===== src/rtl/ps2_key_tracker.sv =====
// PS/2 keyboard receiver that decodes frames into scan codes, tracks
// make/break prefixes and keeps a held-state bit for a few chosen keys,
// from which two joystick-style axes are derived.
module ps2_key_tracker #(
    parameter int                      NUM_KEYS       = 4,
    parameter logic [NUM_KEYS*8-1:0]   KEY_CODES      = {8'h23, 8'h1C, 8'h1B, 8'h1D},
    parameter int                      TIMEOUT_CYCLES = 5000,
    parameter int                      SYNC_STAGES    = 2
) (
    input  logic                clock,
    input  logic                reset,
    input  logic                ps2_clk,
    input  logic                ps2_data,
    output logic [7:0]          code,
    output logic                code_valid,
    output logic                code_release,
    output logic                code_extended,
    output logic                frame_error,
    output logic [NUM_KEYS-1:0] key_down,
    output logic [1:0]          up_down,
    output logic [1:0]          left_right
);

    localparam int             TW       = $clog2(TIMEOUT_CYCLES + 1);
    localparam logic [TW-1:0]  TMO_LAST = TW'(TIMEOUT_CYCLES - 1);

    typedef enum logic [1:0] {
        ST_IDLE,
        ST_DATA,
        ST_PARITY,
        ST_STOP
    } state_t;

    logic [SYNC_STAGES-1:0] clk_sync_reg;
    logic [SYNC_STAGES-1:0] data_sync_reg;
    logic                   clk_prev_reg;
    logic                   ps2_fall;
    logic                   ps2_bit;

    state_t                 state_reg, state_next;
    logic [2:0]             bit_cnt_reg, bit_cnt_next;
    logic [7:0]             shift_reg, shift_next;
    logic                   parity_reg, parity_next;
    logic [TW-1:0]          tmo_reg, tmo_next;
    logic                   byte_good;
    logic                   frame_bad;

    logic                   rel_flag_reg;
    logic                   ext_flag_reg;
    logic [7:0]             code_reg;
    logic                   code_valid_reg;
    logic                   code_release_reg;
    logic                   code_extended_reg;
    logic                   frame_error_reg;
    logic [NUM_KEYS-1:0]    key_down_reg;
    logic [NUM_KEYS-1:0]    key_match;

    // Bring both PS/2 lines into the clock domain; MSB is the settled value.
    always_ff @(posedge clock) begin
        if (reset) begin
            clk_sync_reg  <= '1;
            data_sync_reg <= '1;
            clk_prev_reg  <= 1'b1;
        end else begin
            clk_sync_reg  <= {clk_sync_reg[SYNC_STAGES-2:0], ps2_clk};
            data_sync_reg <= {data_sync_reg[SYNC_STAGES-2:0], ps2_data};
            clk_prev_reg  <= clk_sync_reg[SYNC_STAGES-1];
        end
    end

    assign ps2_fall = clk_prev_reg & ~clk_sync_reg[SYNC_STAGES-1];
    assign ps2_bit  = data_sync_reg[SYNC_STAGES-1];

    // Frame state and bit accumulation registers.
    always_ff @(posedge clock) begin
        if (reset) begin
            state_reg   <= ST_IDLE;
            bit_cnt_reg <= '0;
            shift_reg   <= '0;
            parity_reg  <= 1'b0;
            tmo_reg     <= '0;
        end else begin
            state_reg   <= state_next;
            bit_cnt_reg <= bit_cnt_next;
            shift_reg   <= shift_next;
            parity_reg  <= parity_next;
            tmo_reg     <= tmo_next;
        end
    end

    // Frame walker: one state/bit per falling edge, with an inter-edge watchdog.
    always_comb begin
        state_next   = state_reg;
        bit_cnt_next = bit_cnt_reg;
        shift_next   = shift_reg;
        parity_next  = parity_reg;
        tmo_next     = '0;
        byte_good    = 1'b0;
        frame_bad    = 1'b0;
        case (state_reg)
            ST_IDLE: begin
                if (ps2_fall && !ps2_bit) begin
                    state_next   = ST_DATA;
                    bit_cnt_next = '0;
                end
            end
            ST_DATA: begin
                if (ps2_fall) begin
                    shift_next   = {ps2_bit, shift_reg[7:1]};
                    bit_cnt_next = bit_cnt_reg + 3'd1;
                    if (bit_cnt_reg == 3'd7) begin
                        state_next = ST_PARITY;
                    end
                end
            end
            ST_PARITY: begin
                if (ps2_fall) begin
                    parity_next = ps2_bit;
                    state_next  = ST_STOP;
                end
            end
            ST_STOP: begin
                if (ps2_fall) begin
                    state_next = ST_IDLE;
                    if (ps2_bit && (^{shift_reg, parity_reg})) begin
                        byte_good = 1'b1;
                    end else begin
                        frame_bad = 1'b1;
                    end
                end
            end
            default: state_next = ST_IDLE;
        endcase
        // Mid-frame watchdog; an edge arriving in the expiry cycle wins.
        if (state_reg != ST_IDLE && !ps2_fall) begin
            if (tmo_reg == TMO_LAST) begin
                state_next = ST_IDLE;
                frame_bad  = 1'b1;
            end else begin
                tmo_next = tmo_reg + TW'(1);
            end
        end
    end

    // Which tracked keys the just-received byte refers to.
    generate
        for (genvar gi = 0; gi < NUM_KEYS; gi++) begin : g_match
            assign key_match[gi] = (KEY_CODES[8*gi +: 8] == shift_reg);
        end
    endgenerate

    // Byte interpretation: prefixes, code strobe and held-key bookkeeping.
    always_ff @(posedge clock) begin
        if (reset) begin
            rel_flag_reg      <= 1'b0;
            ext_flag_reg      <= 1'b0;
            code_reg          <= '0;
            code_valid_reg    <= 1'b0;
            code_release_reg  <= 1'b0;
            code_extended_reg <= 1'b0;
            frame_error_reg   <= 1'b0;
            key_down_reg      <= '0;
        end else begin
            code_valid_reg  <= 1'b0;
            frame_error_reg <= 1'b0;
            if (frame_bad) begin
                frame_error_reg <= 1'b1;
                rel_flag_reg    <= 1'b0;
                ext_flag_reg    <= 1'b0;
            end else if (byte_good) begin
                if (shift_reg == 8'hE0) begin
                    ext_flag_reg <= 1'b1;
                end else if (shift_reg == 8'hF0) begin
                    rel_flag_reg <= 1'b1;
                end else begin
                    code_reg          <= shift_reg;
                    code_valid_reg    <= 1'b1;
                    code_release_reg  <= rel_flag_reg;
                    code_extended_reg <= ext_flag_reg;
                    rel_flag_reg      <= 1'b0;
                    ext_flag_reg      <= 1'b0;
                    if (!ext_flag_reg) begin
                        key_down_reg <= rel_flag_reg ? (key_down_reg & ~key_match)
                                                     : (key_down_reg | key_match);
                    end
                end
            end
        end
    end

    assign code          = code_reg;
    assign code_valid    = code_valid_reg;
    assign code_release  = code_release_reg;
    assign code_extended = code_extended_reg;
    assign frame_error   = frame_error_reg;
    assign key_down      = key_down_reg;

    // Axes: a single pressed key of a pair selects its direction, else stop.
    generate
        if (NUM_KEYS >= 4) begin : g_axes
            assign up_down    = (key_down_reg[0] && !key_down_reg[1]) ? 2'd0 :
                                (key_down_reg[1] && !key_down_reg[0]) ? 2'd1 : 2'd2;
            assign left_right = (key_down_reg[2] && !key_down_reg[3]) ? 2'd0 :
                                (key_down_reg[3] && !key_down_reg[2]) ? 2'd1 : 2'd2;
        end else begin : g_no_axes
            assign up_down    = 2'd2;
            assign left_right = 2'd2;
        end
    endgenerate

endmodule


===== config.mk =====
export PLATFORM = ihp-sg13g2
export DESIGN_NAME = ps2_key_tracker
export DESIGN_NICKNAME = d
export VERILOG_FILES = /design/src/rtl/ps2_key_tracker.sv
export SDC_FILE = /design/constraint.sdc
export NUM_CORES = 1
export LEC_CHECK = 0
export ABC_AREA = 1
export BUFFER_PORTS_ARGS = -buffer_cell sg13g2_buf_2
export CORE_AREA = 18 18 148 87
export CTS_CLUSTER_SIZE = 5
export DETAILED_ROUTE_END_ITERATION = 8
export DIE_AREA = 0 0 166 105
export GPL_ROUTABILITY_DRIVEN = 0
export PLACE_DENSITY_LB_ADDON = 0.1
export SYNTH_ARGS = -nofsm -noshare
export SYNTH_HDL_FRONTEND = slang
export SYNTH_SLANG_ARGS = --single-unit
export TNS_END_PERCENT = 5

===== constraint.sdc =====
create_clock -name clock -period 3.28 [get_ports clock]
set_input_delay 0.656 -clock clock [delete_from_list [all_inputs] [get_ports clock]]
set_output_delay 0.656 -clock clock [all_outputs]
set_load 0.02 [all_outputs]

==> results of run 1 <==
[cell type report]
class	count	area, µm²
tie	50	363
fill	493	3730
timing repair buffer	32	274
multi-input combinational	178	1640
inverter	35	200
sequential	50	2450
clock inverter	6	32.7
clock buffer	9	131
[worst register-to-register path: cells and delay by family, from the launching register on]
kind / cells / stage delay (ns)
AOI/OAI and AO/OA: 2 / 0.17
DFF: 1 / 0.29
and+or+nand+nor: 7 / 0.72
buffers and inverters: 2 / 0.26
xor gates and xnor gates: 1 / 0.17
[worst max path at each step]
stage | to
after global routing | code[7]$_SDFFE_PP0P_
after CTS | code[7]$_SDFFE_PP0P_
after global placement | code[7]$_SDFFE_PP0P_
after detailed placement | code[7]$_SDFFE_PP0P_
after floorplan | key_down[0]$_SDFFE_PP0P_
final | code[7]$_SDFFE_PP0P_
[through the flow]
step | hold slack [ns] | instance area [µm²]
final | 0.270 | 5090
after detailed placement | 0.260 | 4920
after CTS | 0.273 | 5090
after global routing | 0.283 | 5090
after floorplan | 0.246 | 4710
after global placement | 0.254 | 4920
[Yosys cell counts (all sizes together)]
cell | count | share of area [%]
o21ai | 24 | 5.0
nand4 | 7 | 1.7
nand2b | 8 | 1.8
xor2 | 1 | 0.33
nor3 | 19 | 4.1
buf | 6 | 1.4
dfrbpq | 50 | 56
inv | 35 | 4.6
tiehi | 1 | 0.17
nor2b | 9 | 2.1
nand2 | 36 | 6.9
nor2 | 26 | 4.6
xnor2 | 6 | 2.0
nor4 | 4 | 1.0
a21oi | 27 | 5.6
nand3b | 1 | 0.29
nand3 | 10 | 2.1
[routing by layer]
metal   vias up  part of all wire [%]  track usage (%)
Metal5        -                     0                0
Metal1     1051                     -                -
Metal3       10                    54             10.7
Metal4        0                  0.68                0
Metal2      795                    45             12.1
[logic make-up after synthesis]
group                  count (synthesis)  synth area share [%]
AND/OR/NAND/NOR                      120                  24.7
flip-flops                            50                  56.2
XOR/XNOR                               7                  2.33
AO/OA/AOI/OAI                         51                  10.6
other                                  1                 0.167
buffers and inverters                 41                  6.00
[power breakdown]
| part | switching [mW] | internal (mW) |
|---|---|---|
| clock | 0.133 | 0.107 |
| combinational | 0.0257 | 0.0117 |
| sequential | 0.00465 | 0.825 |
| total | 0.163 | 0.944 |
==> results.md, run 1 <==
- Post-Synthesis Cells: 270
- CTS resizes: 0
- Final worst setup slack: 1.53 ns
- Vias in the first global route: 2007
- Register area share after synthesis: 56.2%
- N_taps: 0
- Worst reg2reg path depth: 12
- Nets@finish: 360
- Post-DP HPWL: 5280 µm
- Skew final: 0.00589 ns
- H-tree Lvls: 3
- First-pass GRT wire length: 11200 µm
- Post-CTS Setup Bufs: 0
- Final Hold Viols: 0
- CTS tree: done
- Total power: 1.11 mW
- Layout overhead on the synthesized area: 16.8%
- Synthesis-stage register bit count: 50
- Outcome: completed
- Core ar.: 8820 µm²
- Row cnt: 18
- Max-fanout violation count: 0
- Post-DR wirelength/cell: 18.4 µm
- Initial DRC count: 67
- Critical path depth in cells: 12
- CP Launch Type: flop
- Final-report setup violation count: 0
- Post-DRT Antenna Nets: 0
- CP Launch Point: shift_reg[1]$_SDFFE_PP0P_
- Routed Metal2 length: 2960 µm
- Yosys cell types: 26
- Ant. Diodes: 0
- Tmin final: 1.75 ns
- Hold Path Sink: clk_sync_reg[1]$_SDFF_PP1_
- Crit-path cells: xor2_1, nand2_2, nand2_2, nand2b_2, nand3_1, nand2_2, nor3_2, nand2_2, inv_4, buf_1, o21ai_1, a21oi_1
- Critical register-to-register path startpoint: shift_reg[1]$_SDFFE_PP0P_
- Crit path max-delay family: simple AND/OR/NAND/NOR gates
- Max-Slew Margin vs Limit: 89.4%
- Most frequent cells in the layout: dfrbpq_1 (50), tiehi (50), inv_1 (38)
- Peak supply drop: 2050 µV
- Die Wd: 166 µm
- CP max FO: 8
- GRT Overall Usage: 5.67%
- Worst-skew pair later-pin latency: 0.23 ns
- Max stage delay on crit path: 0.29 ns
- CTS buffer count: 9
- DR vias: 1856
- CTS sink cnt: 50
- Post-Syn Area: 4360 µm²
- Worst hold start: clk_sync_reg[0]$_SDFF_PP1_
- Avg Vias per Cell: 5.16
- Flop2flop setup slack: 1.53 ns
- WL Metal4: 45 µm
- Bufs on Longest Clock Path: 2
- Initial antenna violation count: 0
- Share of cells above drive strength 1: 15.0%
- I/O pin total: 24
- Place WS: 1.55 ns
- Max reg flops: 13
- Fin util: 57.7%
- Fin cells: 360
- Die Y: 105 µm
- Required @ worst endpoint: 3.39 ns
- Syn avg cell area: 16.1 µm²
- Hold buffer count at CTS: 0
- Drt pass-1 iters: 4
- Critical-path top delay cell: dfrbpq_1
- Total gr overflow: 0
- Static Leak: 251 nW
- Cell area power density: 218 nW/µm²
- RSZ-0062 raised after global routing: false
- Yosys warnings: 1
- CP bufs+invs: 2
- Dpl cells: 345
- Maximum number of pins on one net before global-route repair: 9
- Fin. max-slew vios: 0
- Die area: 17400 µm²
- Most frequent cell on the critical path: nand2_2
- CTS root buf: buf_4
- Metal3 WL post-DR: 3600 µm
- F_max: 573 MHz
- Crit Path Category: reg -> reg
- Setup TNS: 0 ns
- Max-cap violations: 0
- CTS clk-pin slew, worst paths: 0.05 ns
- Endpoint type of the worst setup path: flop
- DRC violations left: 0
- Port bufs: 23
- Crit share post-route: 53.2%
- Routed WL: 6610 µm
- Initial Utilization: 49.4%
- Least-Margin Pin Slew: 0.266 ns
- WHS Path Cells: 1
- R2R Path End: code[7]$_SDFFE_PP0P_
- Hold WC Path Type: reg -> reg
- Critical path arrival: 1.85 ns
(Power assumes the default switching activity.)
==> run 2, diff against run 1 <==
CORE_AREA = 18 18 149 87   (was 18 18 148 87)
DIE_AREA = 0 0 167 105   (was 0 0 166 105)
clock period = 1.6 ns   (was 3.28 ns; I/O delays follow)
==> run 2 against run 1 <==
Global-route usage shrank 0.18 points. Critical path depth is the same. Cell area grew 0.75%. Die area is 0.60% higher. Clock-buffer cell count unchanged. Combinational power up 100%. Wire length increased by 0.11%. Maximum frequency grew 23%. Non-clock buffer count up 3. Highest routed layer unchanged. Sequential power grew 100%. Setup slack got worse by 1.3 ns. Clock power is 100% higher.
==> results.md, run 2 (synthesis gave the netlist of run 1 again) <==
- Outcome: completed
- Placed cell areas: 4930 µm² (+0.15%)
- Avg Vias per Cell: 5.15 (-0.19%)
- CTS clk-pin slew, worst paths: 0.05 ns (about the same)
- Fill count: 500 (+1.4%)
- Ant. Diodes: 0 (unchanged)
- DR vias: 1868 (+0.65%)
- Dpl cells: 346 (+0.29%)
- Metal4 usage: 0% (unchanged)
- Total gr overflow: 0 (unchanged)
- Worst-skew pair later-pin latency: 0.23 ns (about the same)
- Metal3 Use GR: 10.7% (-0.020 points)
- Initial Utilization: 49.0% (-0.36 points)
- Fin. max-slew vios: 0 (unchanged)
- N_taps: 0 (unchanged)
- Int Pwr: 1.93 mW (+100%)
- Layer with the highest usage: Metal2
- Max-cap violations: 0 (unchanged)
- Initial antenna violation count: 0 (unchanged)
- RSZ-0062 raised after global routing: false
- Peak supply drop: 5100 µV (+150%)
- Max reg flops: 13 (unchanged)
- NetSw: 0.332 mW (+100%)
- Row cnt: 18 (unchanged)
- Post-DRT Antenna Nets: 0 (unchanged)
- Skew final: 0.00645 ns (+0.000559 ns)
- Least-Margin Pin Slew: 0.281 ns (+0.0154 ns)
- Required @ worst endpoint: 1.70 ns (-1.69 ns)
- Endpoint type of the worst setup path: flop
- CP Launch Type: flop
- Bufs on Longest Clock Path: 2 (unchanged)
- CTS buffer count: 9 (unchanged)
- I/O pin total: 24 (unchanged)
- Most frequent cells in the layout: dfrbpq_1 (50), tiehi (50), inv_1 (38)
- Crit share post-route: 88.4% (+35 points)
- Fin area: 5130 µm² (+0.75%)
- Nets@finish: 363 (+0.83%)
- DRC violations left: 0 (unchanged)
- Port bufs: 23 (unchanged)
- Initial DRC count: 50 (-25%)
- Max-fanout violation count: 0 (unchanged)
- CP max FO: 8 (unchanged)
- GR Util Metal2: 11.3% (-0.82 points)
- Hold buffer count at CTS: 0 (unchanged)
- H-tree Lvls: 3 (unchanged)
- CTS tree: done
- Static Leak: 251 nW (about the same)
- CTS sink cnt: 50 (unchanged)
- Core ar.: 8880 µm² (+0.74%)
- Final Hold Viols: 0 (unchanged)
- Crit Path Category: reg -> reg
- Switch share: 14.6% (-0.11 points)
- Die area: 17500 µm² (+0.60%)
- Clock share of power: 21.6% (about the same)
- Tmin final: 1.42 ns (-0.331 ns)
- Routed WL: 6610 µm (+0.11%)
- GRT Overall Usage: 5.50% (-0.18 points)
- Logic pwr share: 3.3% (about the same)
- Post-DR wirelength/cell: 18.2 µm (-0.72%)
- Cell area power density: 442 nW/µm² (+100%)
- Critical path arrival: 1.51 ns (-0.34 ns)
- Die Wd: 167 µm (+0.60%)
- CTS root buf: buf_4
- Total power: 2.27 mW (+100%)
- First-pass GRT wire length: 10900 µm (-2.8%)
- WHS: 0.248 ns (-0.0221 ns)
- Post-DP HPWL: 5230 µm (-0.85%)
- Share of cells above drive strength 1: 15.2% (+0.15 points)
- Layout overhead on the synthesized area: 17.7%
- Max-Slew Margin vs Limit: 88.8% (-0.61 points)
- F_max: 707 MHz (+23%)
- Drt pass-1 iters: 4 (unchanged)
- Hold WC Path Type: in -> reg
- Final-report setup violation count: 0 (unchanged)
- Setup TNS: 0 ns (unchanged)
- Vias in the first global route: 1960 (-2.3%)
- Maximum number of pins on one net before global-route repair: 9 (unchanged)
- Seq pwr share: 75.1% (about the same)
- Fin cells: 363 (+0.83%)
- Die Y: 105 µm (unchanged)
run 2: cell types whose count changed in the layout (fill, tap and decap cells not counted), sizes merged:
cell | before | now
buf | 41 | 44
run 2: worst max-delay path, cell delays in order, from the launching register on:
cell and delay, ns:
dfrbpq_1 0.26, xor2_1 0.16, nand2_2 0.07, nand2_2 0.04, nand2b_2 0.05, nand3_1 0.05
nand2_2 0.06, nor3_2 0.10, nand2_2 0.11, inv_4 0.06, buf_1 0.16, o21ai_1 0.08
a21oi_1 0.08
run 2: timing repair:
| item | CTS | global route |
|---|---|---|
| endpoints found under the setup margin | 0 | 3 |
| resized for setup | 0 | 0 |
| setup buffers | 0 | 2 |
run 2: metal layers:
| metal | up-vias | wire [µm] |
|---|---|---|
| Metal1 | 1057 | - |
| Metal2 | 806 | 2890 |
| Metal3 | 5 | 3690 |
| Metal4 | 0 | 27 |
| Metal5 | - | 0 |
run 2: stage by stage:
step	worst slack, ns	utilization, %
global route	0.0228	57.7
global placement	0.190	55.5
finish	0.185	57.7
detailed placement	0.121	55.5
CTS	0.101	57.4
floorplan	0.287	-
run 2: area by class of cell:
type,count,area [µm²],share of cell area (%)
Sequential cell,50,2450,47.8
Clock inverter,6,32.7,0.637
Inverter,35,200,3.89
Timing Repair Buffer,35,312,6.09
Multi-Input combinational cell,178,1640,32.0
Tie cell,50,363,7.08
Clock buffer,9,131,2.55
run 2: worst paths after layout:
kind                                            startpoint                          end  slack, ns  depth (start not counted)
worst max-delay path             shift_reg[1]$_SDFFE_PP0P_         code[3]$_SDFFE_PP0P_       0.18                         12
worst max register to register   shift_reg[1]$_SDFFE_PP0P_         code[3]$_SDFFE_PP0P_       0.18                         12
worst min register to register  clk_sync_reg[0]$_SDFF_PP1_   clk_sync_reg[1]$_SDFF_PP1_       0.27                          1
worst min-delay path                              ps2_data  data_sync_reg[0]$_SDFF_PP1_       0.25                          2
run 2: power by group through the flow:
stage / Sequential (mW) / Clock [mW] / Combinational (mW)
2_1_floorplan: 1.72 / 0 / 0.0591
3_3_place_gp: 1.72 / 0 / 0.0730
3_5_place_dp: 1.73 / 0 / 0.0742
4_1_cts: 1.70 / 0.507 / 0.0745
5_1_grt: 1.70 / 0.547 / 0.0868
6_report: 1.70 / 0.489 / 0.0754
==> run 3, diff against run 2 <==
CORE_AREA = 18 18 148 87   (was 18 18 149 87)
CTS_BUF_LIST = sg13g2_buf_4   (was not set)
DIE_AREA = 0 0 166 105   (was 0 0 167 105)
==> run 3 against run 2 <==
Utilization is 0.098 points higher. Sequential share of layout area up 0.27 points. First-iteration DRC count grew 86%. Non-clock buffer count shrank 2. Register-to-register slack lost 0.04 ns.
==> results.md, run 3 (synthesis gave the netlist of run 1 again) <==
- Outcome: completed
- CP Launch Point: shift_reg[1]$_SDFFE_PP0P_
- Vias in the first global route: 1999 (+2.0%)
- CTS root buf: buf_4
- Endpoint type of the worst setup path: flop
- Cell area power density: 445 nW/µm² (+0.62%)
- Placed cell areas: 4930 µm² (about the same)
- CTS sink cnt: 50 (unchanged)
- First-pass GRT wire length: 11100 µm (+2.0%)
- DR vias: 1854 (-0.75%)
- Worst hold start: ps2_data
- Required @ worst endpoint: 1.71 ns (about the same)
- Metal3 WL post-DR: 3610 µm (-2.2%)
- CP max FO: 8 (unchanged)
- Routed Metal2 length: 2990 µm (+3.4%)
- Drt pass-1 iters: 4 (unchanged)
- Post-CTS Setup Bufs: 0 (unchanged)
- Initial Utilization: 49.4% (+0.36 points)
- Routed WL: 6710 µm (+1.4%)
- Port bufs: 23 (unchanged)
- Core ar.: 8820 µm² (-0.74%)
- Die area: 17400 µm² (-0.60%)
- Crit share post-route: 90.7% (+2.2 points)
- Least-Margin Pin Slew: 0.328 ns (+0.0469 ns)
- CTS clk-pin slew, worst paths: 0.05 ns (about the same)
- Final worst setup slack: 0.149 ns (-0.0356 ns)
- Critical path arrival: 1.56 ns (+0.05 ns)
- Maximum number of pins on one net before global-route repair: 9 (unchanged)
- Worst-skew pair later-pin latency: 0.23 ns (about the same)
- Total gr overflow: 0 (unchanged)
- Max-cap violations: 0 (unchanged)
- Final Hold Viols: 0 (unchanged)
- Post-DRT Antenna Nets: 0 (unchanged)
- Tmin final: 1.45 ns (+0.0356 ns)
- Fin area: 5100 µm² (-0.57%)
- CTS buffer count: 9 (unchanged)
- Initial DRC count: 93 (+86%)
- Most frequent cells in the layout: dfrbpq_1 (50), tiehi (50), inv_1 (38)
- DRC violations left: 0 (unchanged)
- CTS resizes: 0 (unchanged)
- Skew final: 0.00588 ns (-0.000569 ns)
- WHS: 0.241 ns (-0.00647 ns)
- Peak supply drop: 5530 µV (+8.5%)
- GRT Overall Usage: 5.66% (+0.17 points)
- Ant. Diodes: 0 (unchanged)
- Fin util: 57.8% (+0.098 points)
- I/O pin total: 24 (unchanged)
- Max-Slew Margin vs Limit: 86.9% (-1.9 points)
- CP Launch Type: flop
- Final-report setup violation count: 0 (unchanged)
- Max reg flops: 13 (unchanged)
- Avg Vias per Cell: 5.14 (-0.20%)
- Nets@finish: 361 (-0.55%)
- Share of cells above drive strength 1: 15.2% (+0.084 points)
- Bufs on Longest Clock Path: 2 (unchanged)
- Post-DP HPWL: 5320 µm (+1.7%)
- Hold buffer count at CTS: 0 (unchanged)
- Place WS: 0.180 ns (+0.0589 ns)
- Fin. max-slew vios: 0 (unchanged)
- Initial antenna violation count: 0 (unchanged)
- Setup TNS: 0 ns (unchanged)
- Crit Path Category: reg -> reg
- CTS tree: done
- Die Y: 105 µm (unchanged)
- Row cnt: 18 (unchanged)
- N_taps: 0 (unchanged)
- Critical register-to-register path startpoint: shift_reg[1]$_SDFFE_PP0P_
- DR top layer: Metal4
- Hold WC Path Type: in -> reg
- Max-fanout violation count: 0 (unchanged)
- F_max: 689 MHz (-2.5%)
- Die Wd: 166 µm (-0.60%)
- Layout overhead on the synthesized area: 17.0%
- Post-DR wirelength/cell: 18.6 µm (+2.0%)
- WL Metal4: 106 µm (+290%)
- H-tree Lvls: 3 (unchanged)
- Static Leak: 246 nW (-2.0%)
- RSZ-0062 raised after global routing: false
## run 3: cell count changes in the layout (fill, tap and decap cells not counted)
cell | previous run | this run
buf_1 | 11 | 9
buf_2 | 23 | 24
buf_8 | 1 | 0
## run 3: worst paths after layout
kind | endpoint | slack [ns] | cells after the start
max | code[1]$_SDFFE_PP0P_ | 0.15 | 12
min | data_sync_reg[0]$_SDFF_PP1_ | 0.24 | 2
max reg2reg | code[1]$_SDFFE_PP0P_ | 0.15 | 12
min reg2reg | data_sync_reg[1]$_SDFF_PP1_ | 0.27 | 1
## run 3: layer usage
| layer | up-vias | global-route usage (%) |
|---|---|---|
| Metal3 | 27 | 10.9 |
| Metal5 | - | 0 |
| Metal4 | 0 | 0.0549 |
| Metal2 | 774 | 11.7 |
| Metal1 | 1053 | - |
## run 3: power breakdown
part / internal (mW) / total [mW] / switching [mW]
logic: 0.0237 / 0.0763 / 0.0525
clock network: 0.218 / 0.489 / 0.271
registers: 1.69 / 1.70 / 0.00964
total: 1.93 / 2.27 / 0.333
## run 3: per-stage QoR
step	power, mW	instances
2_1_floorplan	1.78	319
3_3_place_gp	1.80	346
3_5_place_dp	1.80	346
4_1_cts	2.29	361
5_1_grt	2.34	361
6_report	2.27	361
## run 3: cell type report
type,count,area (µm²)
clock inverters,6,32.7
clock buffers,9,131
fillers,505,3720
flip-flops and latches,50,2450
tie cells,50,363
multi-input cells,178,1640
inverters,35,200
repair buffers,33,283
## run 3: worst max-delay path, stage by stage, from the launching register on
cell and delay, ns:
dfrbpq_1 0.27, xnor2_1 0.13, nand2_2 0.08, nand2_2 0.05, nand2b_2 0.05, nand3_1 0.06
nand2_2 0.07, nor3_2 0.10, nand2_2 0.16, inv_4 0.08, buf_2 0.13, o21ai_1 0.07
a21oi_1 0.08
